**src/rtl/rv32_pkg.sv**
```systemverilog
// Shared RV32 register-file constants and the write-request record used by the
// writeback path.
package rv32_pkg;

    localparam int XLEN = 32;
    localparam int AW   = 5;
    localparam int NREG = 32;

    typedef struct packed {
        logic [AW-1:0]   rd;
        logic [XLEN-1:0] data;
    } wb_req_t;

endpackage

```
**src/rtl/rf_wr_fifo.sv**
```systemverilog
// Small synchronous FIFO buffering long-latency register writes until the
// register-file write port is free.
module rf_wr_fifo #(
    parameter int WIDTH = 37,
    parameter int DEPTH = 4
) (
    input  logic             clk,
    input  logic             rst,
    input  logic             push,
    input  logic             pop,
    input  logic [WIDTH-1:0] din,
    output logic [WIDTH-1:0] head,
    output logic             full,
    output logic             empty
);

    localparam int PW = $clog2(DEPTH);
    localparam int CW = PW + 1;

    logic [WIDTH-1:0] mem [DEPTH];
    logic [PW-1:0]    wr_ptr, rd_ptr;
    logic [CW-1:0]    count;
    logic             do_push, do_pop;

    assign full    = (count == CW'(DEPTH));
    assign empty   = (count == '0);
    assign do_push = push && !full;
    assign do_pop  = pop && !empty;
    assign head    = mem[rd_ptr];

    // DEPTH is a power of two, so the pointers wrap by natural overflow.
    always_ff @(posedge clk or posedge rst) begin
        if (rst) begin
            wr_ptr <= '0;
            rd_ptr <= '0;
            count  <= '0;
        end else begin
            if (do_push) wr_ptr <= wr_ptr + PW'(1);
            if (do_pop)  rd_ptr <= rd_ptr + PW'(1);
            count <= count + CW'(do_push) - CW'(do_pop);
        end
    end

    always_ff @(posedge clk) begin
        if (do_push) mem[wr_ptr] <= din;
    end

endmodule

```
**src/rtl/rf_write_arbiter.sv**
```systemverilog
// Merges the in-order WB write and buffered long-latency results onto the single
// register-file write port, with anti-starvation drain and a busy scoreboard.
module rf_write_arbiter
    import rv32_pkg::*;
#(
    parameter int XLEN       = rv32_pkg::XLEN,
    parameter int AW         = rv32_pkg::AW,
    parameter int NREG       = rv32_pkg::NREG,
    parameter int FIFO_DEPTH = 4,
    parameter int STARVE_MAX = 4
) (
    input  logic            clk,
    input  logic            rst,
    input  logic            pipe_we,
    input  logic [AW-1:0]   pipe_rd,
    input  logic [XLEN-1:0] pipe_data,
    input  logic            lu_valid,
    output logic            lu_ready,
    input  logic [AW-1:0]   lu_rd,
    input  logic [XLEN-1:0] lu_data,
    input  logic            issue_valid,
    input  logic [AW-1:0]   issue_rd,
    output logic [NREG-1:0] busy_mask,
    output logic            stall_req,
    output logic            rf_we,
    output logic [AW-1:0]   rf_waddr,
    output logic [XLEN-1:0] rf_wdata,
    output logic            fifo_full,
    output logic            fifo_empty
);

    localparam int SW = $clog2(STARVE_MAX) + 1;
    localparam int EW = AW + XLEN;

    logic            push, pop, drain, wb_grant;
    logic [EW-1:0]   head;
    logic [AW-1:0]   head_rd;
    logic [XLEN-1:0] head_data;
    logic [SW-1:0]   starve_cnt, starve_nxt;
    logic [NREG-1:0] busy_nxt;

    rf_wr_fifo #(.WIDTH(EW), .DEPTH(FIFO_DEPTH)) u_fifo (
        .clk   (clk),
        .rst   (rst),
        .push  (push),
        .pop   (pop),
        .din   ({lu_rd, lu_data}),
        .head  (head),
        .full  (fifo_full),
        .empty (fifo_empty)
    );

    assign {head_rd, head_data} = head;
    assign lu_ready = !fifo_full;
    // x0 results still handshake but never occupy a FIFO slot.
    assign push     = lu_valid && lu_ready && (lu_rd != '0);
    assign drain    = stall_req && !fifo_empty;
    assign wb_grant = pipe_we && (pipe_rd != '0) && !drain;
    assign pop      = !fifo_empty && !wb_grant;

    always_comb begin
        starve_nxt = starve_cnt;
        if (pop || fifo_empty)
            starve_nxt = '0;
        else if (wb_grant)
            starve_nxt = starve_cnt + SW'(1);
    end

    // A new issue to the same register outranks the retiring write.
    always_comb begin
        busy_nxt = busy_mask;
        if (pop)
            busy_nxt[head_rd] = 1'b0;
        if (issue_valid && (issue_rd != '0))
            busy_nxt[issue_rd] = 1'b1;
        busy_nxt[0] = 1'b0;
    end

    always_ff @(posedge clk or posedge rst) begin
        if (rst) begin
            rf_we      <= 1'b0;
            rf_waddr   <= '0;
            rf_wdata   <= '0;
            stall_req  <= 1'b0;
            starve_cnt <= '0;
            busy_mask  <= '0;
        end else begin
            rf_we <= wb_grant || pop;
            if (wb_grant) begin
                rf_waddr <= pipe_rd;
                rf_wdata <= pipe_data;
            end else if (pop) begin
                rf_waddr <= head_rd;
                rf_wdata <= head_data;
            end
            stall_req  <= (starve_nxt == SW'(STARVE_MAX - 1));
            starve_cnt <= starve_nxt;
            busy_mask  <= busy_nxt;
        end
    end

endmodule

```
**config.mk**
```make
export PLATFORM = asap7
export DESIGN_NAME = rf_write_arbiter
export DESIGN_NICKNAME = d
export VERILOG_FILES = /design/src/rtl/rv32_pkg.sv /design/src/rtl/rf_wr_fifo.sv /design/src/rtl/rf_write_arbiter.sv
export SDC_FILE = /design/constraint.sdc
export NUM_CORES = 1
export LEC_CHECK = 0
export BUFFER_PORTS_ARGS = -buffer_cell BUFx4_ASAP7_75t_R
export CORE_ASPECT_RATIO = 0.6
export CORE_MARGIN = 2.5
export CORE_UTILIZATION = 55
export CORNER = BC
export CTS_CLUSTER_DIAMETER = 15
export CTS_CLUSTER_SIZE = 8
export DETAILED_ROUTE_END_ITERATION = 6
export PLACE_DENSITY_LB_ADDON = 0.1
export SYNTH_ARGS = -nofsm -noshare
export SYNTH_HDL_FRONTEND = slang
export SYNTH_SLANG_ARGS = --single-unit
```
**constraint.sdc**
```tcl
# times in ps, capacitances in fF
create_clock -name clk -period 585 [get_ports clk]
set_clock_uncertainty 20 [all_clocks]
set_input_delay 29.25 -clock clk [delete_from_list [all_inputs] [get_ports clk]]
set_output_delay 29.25 -clock clk [all_outputs]
set_load 0.5 [all_outputs]
```
* Word-level counts from Yosys, hierarchy flattened *
Memory sizes are Yosys's and may differ from the RTL's.
Cells that the tools add are included.
W data, S select, Z words.

cells by class
  equal/unequal tests = 2
  magnitude comparators = 4
  mux-type cells = 14
  bitwise gates (word level) = 3
  $add $sub $neg = 5
  reduce and logical (&&, ||, !) cells = 22

operators by type and width
  operator               count
  $mux W32               4
  $and A32 B32 Y32       1
  $not A32 Y32           1
  $or A32 B32 Y32        1
  $reduce_bool A5 Y1     3
  $lt A5 B6 Y1 const B   2
  $logic_and A1 B1 Y1    11
  $demux W1 S5           2
  $ge A5 B1 Y1 const B   2
  $mux W5                2
  $mux W3                2
  $add A2 B1 Y2 const B  2
  $logic_not A1 Y1       4
  $mux W1                4
  $add A3 B1 Y3          1
  $add A3 B1 Y3 const B  1
  $eq A3 B2 Y1 const B   1
  $eq A3 B3 Y1 const B   1
  $logic_not A3 Y1       1
  $sub A3 B1 Y3          1
  $logic_or A1 B1 Y1     2
  $reduce_bool A2 Y1     1

word-level totals
  bits in registers = 80
  output and inout port bits = 74
  bits in writable memories = 148
  memories kept = 1
  input port bits = 84
  word-level logic and storage cells = 60

memory list
  name        words  width  rd ports  clocked after memory_dff  wr ports  RTL line          RTL
  u_fifo.mem  4      37     1         0                         1         rf_wr_fifo.sv:20  logic [WIDTH-1:0] mem [DEPTH];

* Logic depth before layout (Yosys ltp) *
Gate-level depths: netlist of run 1.

  depth in word-level cells = 10
  mapped depth = 10
  mapped depth without buffers = 10

* Cells and area by module *
From an unflattened synthesis of run 1, not the netlist that was laid out.

unflattened totals
  cell total of the unflattened synthesis = 1250
  area total of the unflattened synthesis = 162.859 µm²

modules (own cells, without submodules)
  module            times used  cells each  seq. area each (µm²)  area an instance (µm²)
  rf_wr_fifo        1           811         45.810                104.859
  rf_write_arbiter  1           439         27.673                57.999

* Worst setup path before layout of run 1 *
OpenSTA, ideal clock, no wires.

  path type = reg2reg
  start = register u_fifo.count[1]
  end = register u_fifo.count[2]
  stages on the path, launching flop included = 11
  arrival time = 225.3 ps
  library setup time = 14.7 ps
  data required time = 550.3 ps
  slack = 325.0 ps
  path buffers = 0
  clock period less this slack = 260.0 ps
  path through = DFFASRHQNx1 NAND2x2 OR2x2 INVx2 AOI21x1 AND2x2 AO21x1 NAND2x1 FAx1 XNOR2x2 XNOR2x2

on the way
  word-level cells in the longest chain between the ends = 9
  elaborated cells on any way between the ends = 15
  classes of those cells = 2 x add/sub; 1 x eq/ne; 12 x reduce/logical

RTL lines
  item                                                                   RTL line          RTL
  from (decl)                                                            rf_wr_fifo.sv:22  logic [CW-1:0] count;
  from (signal assigned)                                                 rf_wr_fifo.sv:40  count <= count + CW'(do_push) - CW'(do_pop);
  parallel branches: the longest is 8 deep, another holds $add A3 B1 Y3  n/a
  $sub A3 B1 Y3 *                                                        rf_wr_fifo.sv:40

Every way passes the cells marked *.
A chain may end at the register's enable or synchronous reset.

* Worst setup path after layout of run 1 *
  start = register u_fifo.rd_ptr[1]
  end = register busy_mask[19]

on the way
  word-level cells in the longest chain between the ends = 10
  elaborated cells on any way between the ends = 11
  classes of those cells = 2 x order compare; 4 x mux; 3 x bitwise; 1 x reduce/logical; 1 x memory

RTL lines
  item                                                                RTL line                RTL
  from (decl)                                                         rf_wr_fifo.sv:21        logic [PW-1:0] wr_ptr, rd_ptr;
  from (signal assigned)                                              rf_wr_fifo.sv:39        if (do_pop) rd_ptr <= rd_ptr + PW'(1);
  $mem_v2 Z4 W37 *                                                    n/a
  $lt A5 B6 Y1 (implied by the code) or $ge A5 B1 Y1 (tied branches)  rf_write_arbiter.sv:73  busy_nxt[head_rd] = 1'b0;
  $logic_and A1 B1 Y1 (implied by the code)                           rf_write_arbiter.sv:73
  $mux W1 (implied by the code)                                       rf_write_arbiter.sv:73
  $demux W1 S5 *                                                      rf_write_arbiter.sv:73
  $not A32 Y32 (no line) *                                            n/a
  $and A32 B32 Y32 (no line) *                                        n/a
  $mux W32 *                                                          rf_write_arbiter.sv:72  if (pop)
  $or A32 B32 Y32 (no line)                                           n/a
  $mux W32 *                                                          rf_write_arbiter.sv:74  if (issue_valid && (issue_rd != '0))
  net busy_nxt[19]                                                    rf_write_arbiter.sv:40  logic [NREG-1:0] busy_nxt;
  to (signal assigned)                                                rf_write_arbiter.sv:98  busy_mask <= busy_nxt;
  to (decl)                                                           rf_write_arbiter.sv:23  output logic [NREG-1:0] busy_mask,

The timed path passes the listed nets; every way through them passes the cells marked *.

==> results of run 1 <==
-- worst paths after layout --
path | startpoint | slack [ps] | depth (start not counted) | to
setup / recovery | u_fifo.rd_ptr[1] | 195 | 7 | busy_mask[19]
hold / removal | lu_data[18] | 3 | 5 | u_fifo.mem[0][18]
setup reg to reg | u_fifo.rd_ptr[1] | 195 | 7 | busy_mask[19]
hold reg to reg | busy_mask[31] | 19 | 1 | busy_mask[31]
max in group asynchronous | rst | 446 | 7 | rf_wdata[9]
min in group asynchronous | rst | 8 | 6 | rf_wdata[19]
-- routing by layer --
| metal | up-vias | share of wire | global-route usage |
|---|---|---|---|
| M7 | - | 0 | 0 |
| M6 | 0 | 0 | 0 |
| M5 | 0 | 0.039 | 0.0249 |
| M4 | 165 | 0.13 | 0.0376 |
| M3 | 1050 | 0.46 | 0.188 |
| M2 | 7010 | 0.37 | 0.230 |
| M1 | 5011 | - | - |
-- through the flow --
step	setup WS, ps	hold WS, ps	instance area (um^2)	instances
after floorplan	325	11.2	163	1255
after global placement	217	18.6	173	1420
after detailed placement	214	19.2	173	1420
after CTS	202	-4.74	207	1774
after global routing	182	0.684	210	1806
final	195	2.96	210	1806
-- critical path, stage by stage, from the launching register on --
cell	delay (ps)
DFFASRHQNx1	38
BUFx3	38
INVx1	93
OA211x2	73
OAI21x1	44
OR4x1	22
AO32x1	18
BUFx2	13
-- power groups by stage --
stage / registers [mW] / clock network (mW) / logic (mW)
2_1_floorplan: 1.26 / 0 / 1.46
3_3_place_gp: 1.27 / 0 / 1.69
3_5_place_dp: 1.27 / 0 / 1.70
4_1_cts: 1.26 / 0.851 / 1.87
5_1_grt: 1.28 / 0.878 / 1.97
6_report: 1.26 / 0.851 / 1.89
-- sequential cells by signal, summed over array words and instances, names as in the netlist --
| signal | cells |
|---|---|
| rf_wdata | 32 |
| u_fifo.count | 3 |
| u_fifo.rd_ptr | 2 |
| u_fifo.wr_ptr | 2 |
| stall_req | 1 |
| busy_mask | 31 |
| rf_waddr | 5 |
| starve_cnt | 3 |
| rf_we | 1 |
| u_fifo.mem | 148 |
-- cells in the final DEF, fill, tap and decap left out, drive strengths merged, types with 3 or more instances in the layout --
cell / count
INV: 158
DFFHQN: 148
OA211: 107
AND3: 15
BUF: 550
AND4: 75
DFFASRHQN: 80
AOI211: 4
AOI21: 5
TIEHI: 80
AO211: 6
OR4: 29
AND2: 12
AO32: 13
NAND2: 77
AOI22: 3
XNOR2: 5
OR2: 4
OR3: 42
AO22: 16
AO21: 184
NOR2: 85
-- cell families after synthesis --
kind of cell,after synthesis,share of synthesized area
compound gates,342,0.225
xor+xnor,7,0.00704
fa+ha+maj,1,0.00128
buf+inv,253,0.104
flops,228,0.461
other cells,2,0.000549
simple gates,343,0.201
-- layout make-up --
type / instances / area, um^2 / area share
flip-flops and latches: 228 / 73.5 / 0.351
tie cells: 81 / 3.54 / 0.0169
repair buffers: 493 / 40.7 / 0.194
well taps: 96 / 2.80 / 0.0134
multi-input cells: 693 / 69.4 / 0.331
inverters: 157 / 7.01 / 0.0335
clock inverters: 1 / 0.0729 / 0.000348
clock buffers: 57 / 12.6 / 0.0601
-- synthesized netlist by cell type, types with 2 or more instances --
master	n
AND3x1	15
AO22x1	8
OR5x1	2
OAI21x1	2
AND4x1	75
AOI211x1	4
AO22x2	8
AND2x2	9
DFFASRHQNx1	80
AO32x1	13
INVx1	155
BUFx3	16
AOI22x1	3
XNOR2x2	5
OA211x2	107
BUFx4f	6
NOR2x1	85
BUFx6f	5
BUFx12f	9
NAND2x1	76
AOI21x1	5
BUFx2	60
AO211x2	6
DFFHQNx1	148
OR4x1	28
OR3x1	41
AND2x4	3
AO21x1	184
OR2x2	4
XOR2x2	2
==> out/results.ini, run 1 <==
[power]
power_per_cell_area_mw_per_mm2=19100
internal-power_mw=2.69
ir_drop_mv=7.90
pwr-share-seq=0.316
swShare=0.329
p_sw_mw=1.32
clockPowerShare=0.212
total_power_mw=4.01
p_comb_frac=0.472
p_leak_nw=120

[clock_tree]
numCtsBuffers=34
clock-sinks=228
htreeDepth=2
holdBufCountCts=296
cts_setup_buffers=0
clk_path_buf_depth=3
root_buffer=BUFx8
clkTransAtPathRegs_ps=8
cts_tree=built
cts_resized=0
clk_latency_ps=66

[grt]
grt_pass1_wl_um=6300
grt_use_total=0.0984
grt_pass1_vias=12000
gr-total-overflow=0
grt_max_degree=75

[floorplanning]
dieArea_um2=491
row_count=48
die_h_um=18.2
ioPinCount=158
die_w_um=27.0
core_area_um2=284
start_util=0.561

[routing]
drtIter0Drc=331
drc=0
routedWlPerCell_um=2.30
ant_nets=0
viasPerCell=7.33
wirelength_um=4150
dr_wl_m3_um=1910
wirelength_m2_um=1530
firstDrtPassIters=4
vias=13200
m4_length_um=555

[timing]
fmax_mhz=2560
tns_ps=0
finalSetupViolations=0
min_period_ps=390
hold_viol=0
rsz0062_at_grt=false
fin_crit_sh=0.667
maxSlewViolCount=0
worst_slew_pin_slew_ps=274
slew_headroom=0.144

[cells_and_area]
antenna_cells=0
fin_nets=1773
syn2layout_area_growth_pct=31.4
fin_util=0.738
drive_gt1_frac=0.413
n_fill_cell=1395

[yosys]
ys.flop_type=DFFHQNx1
synth_area_leaders=DFFHQNx1 27%, DFFASRHQNx1 19%, AO21x1 10%, OA211x2 7.8%, AND4x1 4.8%
synth_cells=1176
yosys.area.top_type=DFFHQNx1
synth_cell_types=42
synth_top_area_frac=0.271
synth_seq_area_share=0.461
synth.ff_latch_count=228
async_flop_share=0.351
syn_avg_cell_area_um2=0.136
netlist_area_um2=159
ys.warnings.count=1

[job]
maxCapViolations=0

[setup_path]
crit_fanout=41
crit_type=reg2reg
required_ps=614
worstSetupStartpointType=flop
worstPathArrival_ps=419
end_kind=flop

[status]
status=finished, final reports clean

[placed_design]
place_congestion=0.552
dp_hpwl_um=2430
port_buffers=156

[hold_path]
hp-class=in2reg

(Power assumes the default switching activity.)
==> run 2, diff against run 1 <==
Settings changed: ABC_AREA set to 1.
Clock period 585 ps to 380 ps, I/O delays scaled along.
==> run 2 against run 1 <==
  * Area after synthesis is 7.5% higher
  * Die area is 5.7% higher
  * Power is 51% higher
  * Synthesized cell count is 7.4% higher
  * Hold slack worse by 2.2 ps
  * Non-clock buffer count is 87 higher
  * Sequential power is 55% higher
  * Design area is 10% higher
  * First-iteration DRC count is 4.8% lower
==> out/results.ini, run 2 <==
[yosys]
synth_cells=1263  ; was 1176
synth_seq_area_share=0.429  ; was 0.461
synth-xor-area-share=0.00561  ; was 0.00704
synth_comb_area_leader=simple AND/OR/NAND/NOR gates  ; was compound AO/OA/AOI/OAI gates
ys.warnings.count=1  ; unchanged
ys_top_cells_by_count=225 x AO21x1, 199 x NAND2x1, 148 x DFFHQNx1  ; was 184 x AO21x1, 155 x INVx1, 148 x DFFHQNx1
yosysMostFrequentCell=AO21x1  ; unchanged
synth_cell_types=29  ; was 42
syn_avg_cell_area_um2=0.136  ; about the same
synth_area_leaders=DFFHQNx1 25%, DFFASRHQNx1 18%, AO21x1 11%, NAND2x1 10%, NAND3x1 7.5%  ; was DFFHQNx1 27%, DFFASRHQNx1 19%, AO21x1 10%, OA211x2 7.8%, AND4x1 4.8%
ys.flop_type=DFFHQNx1  ; unchanged
async_flop_share=0.351  ; unchanged
synth_top_area_frac=0.252  ; was 0.271
netlist_area_um2=171  ; was 159 um^2
yosys.area.top_type=DFFHQNx1  ; unchanged
synth_adder_area_share=0.00119  ; was 0.00128
synth.ff_latch_count=228  ; unchanged
synth-simple-area-share=0.257  ; was 0.201
synth-compound-area-share=0.240  ; was 0.225

[setup_path]
cp_num_cells=10  ; was 7
worstSetupStartpointType=flop  ; unchanged
reg2regPathDepth=10  ; was 7
crit_family=simple AND/OR/NAND/NOR gates  ; was buffers and inverters
end_kind=flop  ; unchanged
r2r_slack_ps=36  ; was 195 ps
crit_fanout=26  ; was 41
path_cells=NAND2x2, OA21x2, NAND2x1, INVx2, NAND2x2, BUFx6f, NOR2x1, BUFx2, AOI21x1, BUFx2  ; was BUFx3, INVx1, OA211x2, OAI21x1, OR4x1, AO32x1, BUFx2
cp_slowest_cell=DFFASRHQNx1  ; was INVx1
worstPathArrival_ps=377  ; was 419 ps
crit_end=u_fifo.mem[1][9]  ; was busy_mask[19]
required_ps=413  ; was 614 ps
cp_num_buf_inv=4  ; was 3
crit_type=reg2reg  ; unchanged
rr_startpoint=u_fifo.count[0]  ; was u_fifo.rd_ptr[1]
worstReg2RegEnd=u_fifo.mem[1][9]  ; was busy_mask[19]
crit_start=u_fifo.count[0]  ; was u_fifo.rd_ptr[1]
critPathMaxStageDelay_ps=59  ; was 93 ps

[timing]
hold_viol=0  ; unchanged
fin_crit_sh=0.906  ; was 0.667
worst_slew_pin_slew_ps=245  ; was 274 ps
maxSlewViolCount=0  ; unchanged
finalSetupViolations=0  ; unchanged
slew_headroom=0.235  ; was 0.144
rsz0062_at_grt=false  ; unchanged
tns_ps=0  ; unchanged
fmax_mhz=2900  ; was 2560 MHz
min_period_ps=344  ; was 390 ps

[cells_and_area]
syn2layout_area_growth_pct=34.5  ; was 31.4%
regMostFlops=u_fifo.mem  ; unchanged
largest_reg_flops=148  ; unchanged
final_common_cell=BUFx2  ; unchanged
final_cell_mix=418 x BUFx2, 225 x AO21x1, 197 x NAND2x1  ; was 348 x BUFx2, 184 x AO21x1, 156 x BUFx4
fin_nets=1954  ; was 1773
antenna_cells=0  ; unchanged
reg_top3=u_fifo.mem (148), rf_wdata (32), busy_mask (31)  ; unchanged
instances_no_fill=1982  ; was 1806
drive_gt1_frac=0.349  ; was 0.413

[placed_design]
place_congestion=0.572  ; was 0.552
port_buffers=156  ; unchanged
dp.cells=1527  ; was 1420
dp_hpwl_um=2820  ; was 2430 um

[power]
power_per_cell_area_mw_per_mm2=26300  ; was 19100 mW/mm^2
p_leak_nw=131  ; was 120 nW
total_power_mw=6.06  ; was 4.01 mW
ir_drop_mv=9.31  ; was 7.90 mV

[routing]
viasPerCell=7.01  ; was 7.33
drtIter0Drc=315  ; was 331
vias=13900  ; was 13200
routedWlPerCell_um=2.21  ; was 2.30 um
ant_nets=0  ; unchanged
firstDrtPassIters=4  ; unchanged
wirelength_um=4380  ; was 4150 um
drc=0  ; unchanged

[floorplanning]
die_h_um=18.7  ; was 18.2 um
core_area_um2=301  ; was 284 um^2
start_util=0.570  ; was 0.561
row_count=49  ; was 48
ioPinCount=158  ; unchanged
die_w_um=27.8  ; was 27.0 um
dieArea_um2=519  ; was 491 um^2

[grt]
grt_pass1_vias=12200  ; was 12000
gr-total-overflow=0  ; unchanged
grt_max_degree=96  ; was 75
grt_use_total=0.0979  ; was 0.0984
grt_pass1_wl_um=6560  ; was 6300 um

[status]
status=finished, final reports clean  ; unchanged

[clock_tree]
clock-sinks=228  ; unchanged
numCtsBuffers=34  ; unchanged
clk_latency_ps=66  ; about the same
cts_tree=built  ; unchanged
cts_resized=0  ; unchanged
clk_path_buf_depth=3  ; unchanged
htreeDepth=2  ; unchanged
clkTransAtPathRegs_ps=8  ; about the same
root_buffer=BUFx8  ; unchanged

[hold_path]
hp-class=in2reg  ; unchanged

[job]
maxCapViolations=0  ; unchanged

## run 2: worst min path at each step
stage                 startpoint                end  slack [ps]  depth (start not counted)
2_1_floorplan      pipe_data[11]       rf_wdata[11]         0.4                          2
3_3_place_gp   u_fifo.mem[0][14]  u_fifo.mem[0][14]          16                          1
3_5_place_dp   u_fifo.mem[0][23]  u_fifo.mem[0][23]          16                          1
4_1_cts               lu_data[3]   u_fifo.mem[0][3]         -44                          3
5_1_grt            pipe_data[21]       rf_wdata[21]        -0.5                          7
6_report           pipe_data[21]       rf_wdata[21]         0.8                          7
## run 2: worst min-delay path: stages
cell	delay, ps
BUFx2	11
BUFx4	17
BUFx2	13
AOI22x1	7
BUFx2	13
NAND2x1	5
BUFx2	12
## run 2: stage by stage
| stage | hold WS, ps | utilization | setup slack, ps | instance area [um^2] |
|---|---|---|---|---|
| detailed placement | 16.2 | 0.630 | 69.2 | 189 |
| global route | -0.468 | 0.766 | 30.0 | 231 |
| finish | 0.758 | 0.766 | 35.6 | 231 |
| floorplan | 0.374 | - | 121 | 175 |
| global placement | 15.8 | 0.630 | 74.8 | 189 |
| CTS | -43.7 | 0.745 | 44.1 | 224 |
## run 2: layout make-up
type | instances | area [um^2]
fill | 1425 | 70.2
tap | 98 | 2.86
inverter | 103 | 4.59
timing repair buffer | 580 | 47.8
clock buffer | 49 | 11.5
tie | 81 | 3.54
sequential | 228 | 73.5
multi-input combinational | 841 | 86.5
clock inverter | 2 | 0.219
## run 2: per-layer routing
metal | GRT usage | routed length, um
M2 | 0.256 | 1770
M4 | 0.0280 | 564
M5 | 0.0248 | 170
M3 | 0.171 | 1870
M7 | 0 | 0
M6 | 0 | 0
## run 2: logic make-up after synthesis
family                     Yosys count
DFF                                228
xor gates and xnor gates             6
buffers and inverters              192
AOI/OAI and AO/OA                  404
adders and majority gates            1
and+or+nand+nor                    430
other                                2
## run 2: repair_timing
item	in CTS	in global routing
endpoints found under the hold margin	253	123
setup buffers	0	0
hold buffers	317	87
## run 2: report_power, final
| group | leakage [nW] | total, mW | switching (mW) | internal (mW) |
|---|---|---|---|---|
| clock network | 11.3 | 1.24 | 0.418 | 0.823 |
| registers | 31.4 | 1.95 | 0.265 | 1.69 |
| logic | 87.8 | 2.86 | 1.55 | 1.31 |
| total | 131 | 6.06 | 2.24 | 3.82 |
